--- src/rtl/systolic_grid_seq.sv ---
// systolic_grid_seq: weight-stationary ROWS x COLS MAC array with input skew, output deskew and load/stream/drain control.
// Latency: a vector accepted at edge k shows on out_* after edge k+ROWS+COLS; one vector per cycle.
// Backpressure: none on the output side; input is gated only by in_ready (high in STREAM), the array never stalls.
module systolic_grid_seq #(
  parameter int ROWS         = 4,
  parameter int COLS         = 4,
  parameter int DATA_WIDTH   = 8,
  parameter int RESULT_WIDTH = 32,
  parameter int SIGNED       = 1
) (
  input  logic                         clk,
  input  logic                         reset,
  input  logic                         start_load,
  input  logic                         w_valid,
  output logic                         w_ready,
  input  logic [COLS*DATA_WIDTH-1:0]   w_data,
  input  logic                         in_valid,
  output logic                         in_ready,
  input  logic                         in_last,
  input  logic [ROWS*DATA_WIDTH-1:0]   in_data,
  output logic                         out_valid,
  output logic                         out_last,
  output logic [COLS*RESULT_WIDTH-1:0] out_data,
  output logic                         busy,
  output logic                         done
);
  localparam int RCW  = (ROWS > 1) ? $clog2(ROWS) : 1;
  localparam int DCW  = $clog2(ROWS + COLS);
  localparam int TAGD = ROWS + COLS;

  typedef enum logic [1:0] {IDLE, LOAD, STREAM, DRAIN} state_t;

  state_t                  state;
  logic [RCW-1:0]          row_cnt;
  logic [DCW-1:0]          drain_cnt;

  logic [DATA_WIDTH-1:0]   w_mem    [ROWS][COLS];
  logic [DATA_WIDTH-1:0]   skew_out [ROWS];
  logic [DATA_WIDTH-1:0]   act_in   [ROWS][COLS];
  logic [DATA_WIDTH-1:0]   act_q    [ROWS][COLS-1];
  logic [RESULT_WIDTH-1:0] sum_in   [ROWS][COLS];
  logic [RESULT_WIDTH-1:0] sum_q    [ROWS][COLS];
  logic [RESULT_WIDTH-1:0] desk_out [COLS];
  logic [COLS*RESULT_WIDTH-1:0] desk_flat;
  logic [1:0]              tag_q    [TAGD];  // {last, valid}

  logic                        accept;
  logic [ROWS*DATA_WIDTH-1:0]  inj_data;

  assign accept   = in_valid & in_ready;
  assign inj_data = accept ? in_data : '0;

  // Product widened to the accumulator before multiplying, so the sum wraps mod 2^RESULT_WIDTH.
  function automatic logic [RESULT_WIDTH-1:0] mul(input logic [DATA_WIDTH-1:0] a,
                                                  input logic [DATA_WIDTH-1:0] b);
    if (SIGNED != 0) mul = RESULT_WIDTH'($signed(a)) * RESULT_WIDTH'($signed(b));
    else             mul = RESULT_WIDTH'(a) * RESULT_WIDTH'(b);
  endfunction

  // Controller: IDLE -> LOAD (ROWS weight beats) -> STREAM (until in_last) -> DRAIN (flush) -> IDLE.
  always_ff @(posedge clk or posedge reset) begin
    if (reset) begin
      state     <= IDLE;
      row_cnt   <= '0;
      drain_cnt <= '0;
      w_ready   <= 1'b0;
      in_ready  <= 1'b0;
      busy      <= 1'b0;
      done      <= 1'b0;
    end else begin
      done <= 1'b0;
      case (state)
        IDLE: if (start_load) begin
          state   <= LOAD;
          row_cnt <= '0;
          w_ready <= 1'b1;
          busy    <= 1'b1;
        end
        LOAD: if (w_valid) begin
          row_cnt <= row_cnt + 1'b1;
          if (row_cnt == RCW'(ROWS - 1)) begin
            state    <= STREAM;
            w_ready  <= 1'b0;
            in_ready <= 1'b1;
          end
        end
        STREAM: if (accept && in_last) begin
          state     <= DRAIN;
          in_ready  <= 1'b0;
          drain_cnt <= '0;
        end
        DRAIN: begin
          drain_cnt <= drain_cnt + 1'b1;
          // Exits on the same edge the last result reaches out_data.
          if (drain_cnt == DCW'(ROWS + COLS - 1)) begin
            state <= IDLE;
            busy  <= 1'b0;
            done  <= 1'b1;
          end
        end
        default: state <= IDLE;
      endcase
    end
  end

  // Weight store: beat k writes row k; contents persist until the next load.
  always_ff @(posedge clk or posedge reset) begin
    if (reset) begin
      for (int r = 0; r < ROWS; r++)
        for (int c = 0; c < COLS; c++) w_mem[r][c] <= '0;
    end else if (w_valid && w_ready) begin
      for (int c = 0; c < COLS; c++) w_mem[row_cnt][c] <= w_data[c*DATA_WIDTH +: DATA_WIDTH];
    end
  end

  for (genvar r = 0; r < ROWS; r++) begin : g_skew
    logic [DATA_WIDTH-1:0] sk [r+1];
    // Row r is held r extra cycles so it meets the partial sum coming down from row r-1.
    always_ff @(posedge clk or posedge reset) begin
      if (reset) begin
        for (int i = 0; i <= r; i++) sk[i] <= '0;
      end else begin
        sk[0] <= inj_data[r*DATA_WIDTH +: DATA_WIDTH];
        for (int i = 1; i <= r; i++) sk[i] <= sk[i-1];
      end
    end
    assign skew_out[r] = sk[r];
  end

  // Cell inputs: activations flow right along a row, partial sums flow down a column.
  always_comb begin
    for (int r = 0; r < ROWS; r++) begin
      act_in[r][0] = skew_out[r];
      for (int c = 1; c < COLS; c++) act_in[r][c] = act_q[r][c-1];
    end
    for (int c = 0; c < COLS; c++) sum_in[0][c] = '0;
    for (int r = 1; r < ROWS; r++)
      for (int c = 0; c < COLS; c++) sum_in[r][c] = sum_q[r-1][c];
  end

  // MAC cells: every cell advances every cycle, bubbles are simply zero operands.
  always_ff @(posedge clk or posedge reset) begin
    if (reset) begin
      for (int r = 0; r < ROWS; r++) begin
        for (int c = 0; c < COLS - 1; c++) act_q[r][c] <= '0;
        for (int c = 0; c < COLS; c++) sum_q[r][c] <= '0;
      end
    end else begin
      for (int r = 0; r < ROWS; r++) begin
        for (int c = 0; c < COLS - 1; c++) act_q[r][c] <= act_in[r][c];
        for (int c = 0; c < COLS; c++) sum_q[r][c] <= sum_in[r][c] + mul(act_in[r][c], w_mem[r][c]);
      end
    end
  end

  for (genvar c = 0; c < COLS; c++) begin : g_desk
    localparam int D = COLS - 1 - c;
    if (D == 0) begin : g_pass
      assign desk_out[c] = sum_q[ROWS-1][c];
    end else begin : g_dly
      logic [RESULT_WIDTH-1:0] dq [D];
      // Early columns wait for the rightmost column so the vector leaves aligned.
      always_ff @(posedge clk or posedge reset) begin
        if (reset) begin
          for (int i = 0; i < D; i++) dq[i] <= '0;
        end else begin
          dq[0] <= sum_q[ROWS-1][c];
          for (int i = 1; i < D; i++) dq[i] <= dq[i-1];
        end
      end
      assign desk_out[c] = dq[D-1];
    end
  end

  // Flatten the aligned column sums.
  always_comb begin
    desk_flat = '0;
    for (int c = 0; c < COLS; c++) desk_flat[c*RESULT_WIDTH +: RESULT_WIDTH] = desk_out[c];
  end

  // Valid/last tags ride alongside the data with the same total delay; output holds its last valid value.
  always_ff @(posedge clk or posedge reset) begin
    if (reset) begin
      for (int i = 0; i < TAGD; i++) tag_q[i] <= '0;
      out_valid <= 1'b0;
      out_last  <= 1'b0;
      out_data  <= '0;
    end else begin
      tag_q[0] <= {accept & in_last, accept};
      for (int i = 1; i < TAGD; i++) tag_q[i] <= tag_q[i-1];
      out_valid <= tag_q[TAGD-1][0];
      out_last  <= tag_q[TAGD-1][0] & tag_q[TAGD-1][1];
      if (tag_q[TAGD-1][0]) out_data <= desk_flat;
    end
  end
endmodule

--- config.mk ---
export PLATFORM = asap7
export DESIGN_NAME = systolic_grid_seq
export DESIGN_NICKNAME = d
export VERILOG_FILES = /design/src/rtl/systolic_grid_seq.sv
export SDC_FILE = /design/constraint.sdc
export NUM_CORES = 2
export LEC_CHECK = 0
export CORE_ASPECT_RATIO = 0.8
export CORE_MARGIN = 0.5
export CORE_UTILIZATION = 60
export CORNER = WC
export DETAILED_ROUTE_END_ITERATION = 10
export DONT_BUFFER_PORTS = 1
export PLACE_DENSITY = 0.78
export SETUP_SLACK_MARGIN = 5.0
export SLEW_MARGIN = 20
export SYNTH_ARGS = -nofsm -noshare
export SYNTH_HDL_FRONTEND = slang
export SYNTH_SLANG_ARGS = --single-unit
--- constraint.sdc ---
# times in ps, capacitances in fF
create_clock -name clk -period 9510 [get_ports clk]
set_input_delay 1426.5 -clock clk [delete_from_list [all_inputs] [get_ports clk]]
set_output_delay 1426.5 -clock clk [all_outputs]
set_load 5 [all_outputs]
==> results.md <==
- Min setup slack post-route: 7602 ps
- Global-route wire length before repair: 29000 um
- Critical path's slowest cell: BUFx3
- DRT antenna net count: 0
- Clock buffer depth: 3
- CP most frequent cell: BUFx3
- Die Width: about 50 um
- Slowest Stage Delay on Critical Path: about 130 ps
- Final setup viols: 0
- Worst setup SP type: input pin
- Syn avg cell area: between 0.1 and 0.15 um2
- Layout cell share with drive strength beyond 1: between 20% and 30%
- Fillcell total: slightly above 9000
- Post-Route Setup TNS: 0 ps
- First-pass iteration count of the detailed router: 4
- Routed wire length per instance: ~1.9 um
- Max-cap viol count: 0
- Fin util: 63.5%
- # DRC: 0
- Num ports: between 200 and 250
- Overflow after GRT: 0
- Initial Utilization: 60.3%
- Compound-cell area share of the yosys netlist: 7.41%
- Final net count: 9692
- Sequential-to-total area share from yosys stat: between 30% and 40%
- Post-Syn Instances: slightly above 8000
- Fmax: 524 MHz
- Die height: 39.5 um
- Fin Clk Skew: about 16 ps
- Die area: roughly 0.0019 mm2
- CP delay by family, top: buffers and inverters
- Critical Path End Type: async pin
- Gates resized, CTS repair: 0
- M3 routed WL: 8340 um
- Yosys warns: 1
- M4 Wirelength: around 2200 um
- GPL Wtd Cong: 0.585
- Post-Place Setup Slack: about 7500 ps
- Arr. time, crit path: between 2000 and 2500 ps
- CTS Sinks: roughly 970
- Tot GR Track Use: ~11%
- Post-CTS Hold Fix Bufs: 0
- CTS tree: built
- Placed inst area: between 0.001 and 0.0015 mm2
- Inserted Diodes: 0
- Post-Syn Area: 0.00111 mm2
- Worst-path cell chain: INVx4 > BUFx3 > BUFx6f > BUFx5 > BUFx3
- Simple-gate share of the synthesized area: between 10% and 20%
- TritonCTS Buffers: 53
- Final wirelength: 17300 um
- Area added between synthesis and finish: 5.24%
- Worst-Margin Slew: around 260 ps
- Largest family of logic cells by synthesized area: adder cells
- Fin crit share: 20.1%
- Setup repair after global routing missed its margin: no
- H-tree levels: 2
- Largest net degree at the start of global routing: just over 80
- Adder-Cell Fraction of Synth Area: roughly a fifth
- Row count: 142
- Synth unique cells: 53
- Status: complete, no violations
- Hold Fails Final Rpt: 0
- Hold Crit Class: reg2reg
- M2 wire length: about 6500 um
- Fraction of synthesized cell area in xor and xnor cells: 13.4%
- Crit path max fanout: slightly below 70
- Crit path buffers/inverters: 5
- Finished Cell Area: around 0.0012 mm2
- Max-slew headroom: between 15 and 20%
- Total number of vias: around 62000
- Vias per std cell: roughly 7
- Vias in the first global route: about 59000
- Detailed Place HPWL: 14200 um
- Core area: ~0.0018 mm2
- Pins over their slew limit: 0
- Root buffer cell: BUFx16f
- I/O Buffers: 0
- Setup CP Type: in2async
- Worst skew pair latency: 135 ps
- Clock transition at the registers of the reported paths: 24 ps
- Postcts setup bufs: 0
- Seq cells post-synth: a little under 1000
- Tmin final: 1908 ps
- Crit path required time: 9661 ps
- Drt initial violations: ~1900
## path summary, 6_finish.rpt
check	slack, ps	startpoint	endpoint	depth (start not counted)
min reg2reg	57	g_skew[3].sk[22]	g_skew[3].sk[14]	1
min	57	g_skew[3].sk[22]	g_skew[3].sk[14]	1
max reg2reg	7996	w_mem[17]	sum_q[86]	23
max in group clk	7757	in_ready	in_ready	1
max	7602	reset	w_mem[77]	5
min in group asynchronous	1295	reset	out_data[14]	1
## routing by layer
layer / track usage (%) / share of wire [%]
M2: 30.0 / 38
M3: 21.2 / 48
M4: 2.45 / 13
M5: 1.01 / 1.3
M6: 0 / 0.0058
M7: 0 / 0
## metrics by stage
| step | cells | hold WS (ps) |
|---|---|---|
| 3_5_place_dp | 9035 | 67.6 |
| 3_3_place_gp | 9035 | 67.2 |
| 5_1_grt | 9141 | 56.0 |
| 6_report | 9141 | 57.0 |
| 4_1_cts | 9131 | 54.5 |
| 2_1_floorplan | 9041 | 67.2 |
## cell families (layout without fill, tap and decap cells)
| kind of cell | Yosys count | in the layout |
|---|---|---|
| simple gates | 2018 | 2018 |
| flops | 971 | 971 |
| buf+inv | 2190 | 1934 |
| other cells | 1 | 971 |
| xor+xnor | 929 | 929 |
| fa+ha+maj | 1221 | 1221 |
| compound gates | 741 | 741 |
## layout by cell type (no fill, tap or decap), drive strengths merged
cell type  synthesis  layout
OAI21             56      56
AOI211            15      15
NOR2             788     788
OAI22             16      16
AND3              78      78
DFFASRHQN        971     971
OA31               4       4
FA               878     878
XNOR2            649     649
AO22              14      14
OR4               52      52
OA22              16      16
OA221             12      12
OA222              3       3
OR3              146     146
OA21             380     380
NAND2            348     348
OR2              371     371
AO222              2       2
OA211             30      30
AOI21             20      20
AND4              16      16
XOR2             280     280
CKINVDC            0       6
AOI221             3       3
AO211              2       2
AND2             206     206
OA33               1       1
NAND3              6       6
INV             1794    1811
AO221             13      13
NOR3               4       4
TIEHI              1     971
OR5                3       3
AO21             131     131
AOI22              8       8
BUF              396     117
AO32              15      15
MAJ              343     343
## final cells by class
cell class / instances / area (um2) / area share (%)
sequential: 971 / 368 / 31.5
clock buffer: 73 / 26.0 / 2.22
clock inverter: 23 / 4.10 / 0.350
timing repair buffer: 44 / 5.06 / 0.433
tie: 971 / 42.5 / 3.63
multi-input combinational: 4909 / 634 / 54.3
inverter: 1794 / 78.7 / 6.73
tap: 356 / 10.4 / 0.888
## sequential cells by signal, summed over array words and instances (netlist names)
register / count
g_desk.g_dly.dq: 124
sum_in: 204
out_data: 124
sum_q: 93
g_skew.sk: 56
state: 2
done: 1
busy: 1
w_ready: 1
out_valid: 1
drain_cnt: 3
desk_flat: 93
act_in: 120
w_mem: 128
in_ready: 1
tag_q: 16
row_cnt: 2
out_last: 1
## synthesized netlist by cell type (all sizes together)
master / count / share of area (%)
AO211: 2 / 0.042
INV: 1794 / 7.1
AO222: 2 / 0.031
AOI21: 20 / 0.21
XNOR2: 649 / 9.4
OA33: 1 / 0.013
TIEHI: 1 / 0.0039
BUF: 396 / 2.7
OAI21: 56 / 0.59
AOI22: 8 / 0.10
AOI221: 3 / 0.055
AO32: 15 / 0.16
OA31: 4 / 0.079
OR4: 52 / 0.48
FA: 878 / 16
OR3: 146 / 1.2
MAJ: 343 / 4.1
NOR2: 788 / 6.2
OA222: 3 / 0.047
NAND2: 348 / 2.7
AND4: 16 / 0.15
OA21: 380 / 3.5
AOI211: 15 / 0.24
OA211: 30 / 0.31
NOR3: 4 / 0.058
OR5: 3 / 0.031
OR2: 371 / 2.9
AO21: 131 / 1.0
XOR2: 280 / 4.0
AO221: 13 / 0.17
DFFASRHQN: 971 / 33
AND2: 206 / 1.6
OAI22: 16 / 0.21
AND3: 78 / 0.62
AO22: 14 / 0.17
NAND3: 6 / 0.098
OA221: 12 / 0.25
OA22: 16 / 0.21
## worst register-to-register path, stage delays in order, from the launching register on
cell and delay [ps]:
DFFASRHQNx1 173, OR2x2 80, XNOR2x2 60, FAx1 105, XOR2x2 73, FAx1 93, NOR2x1 47, FAx1 56
INVx1 35, FAx1 99, FAx1 47, INVx1 38, FAx1 51, INVx1 28, MAJx2 49, MAJx2 47
MAJx2 45, MAJx2 47, MAJx2 45, MAJx2 48, MAJx2 53, OA21x2 33, OR3x1 55, FAx1 57
Power is left out: the tool's default activity adds up to more than one toggle a clock period on the data nets, which glitch-free logic cannot reach.
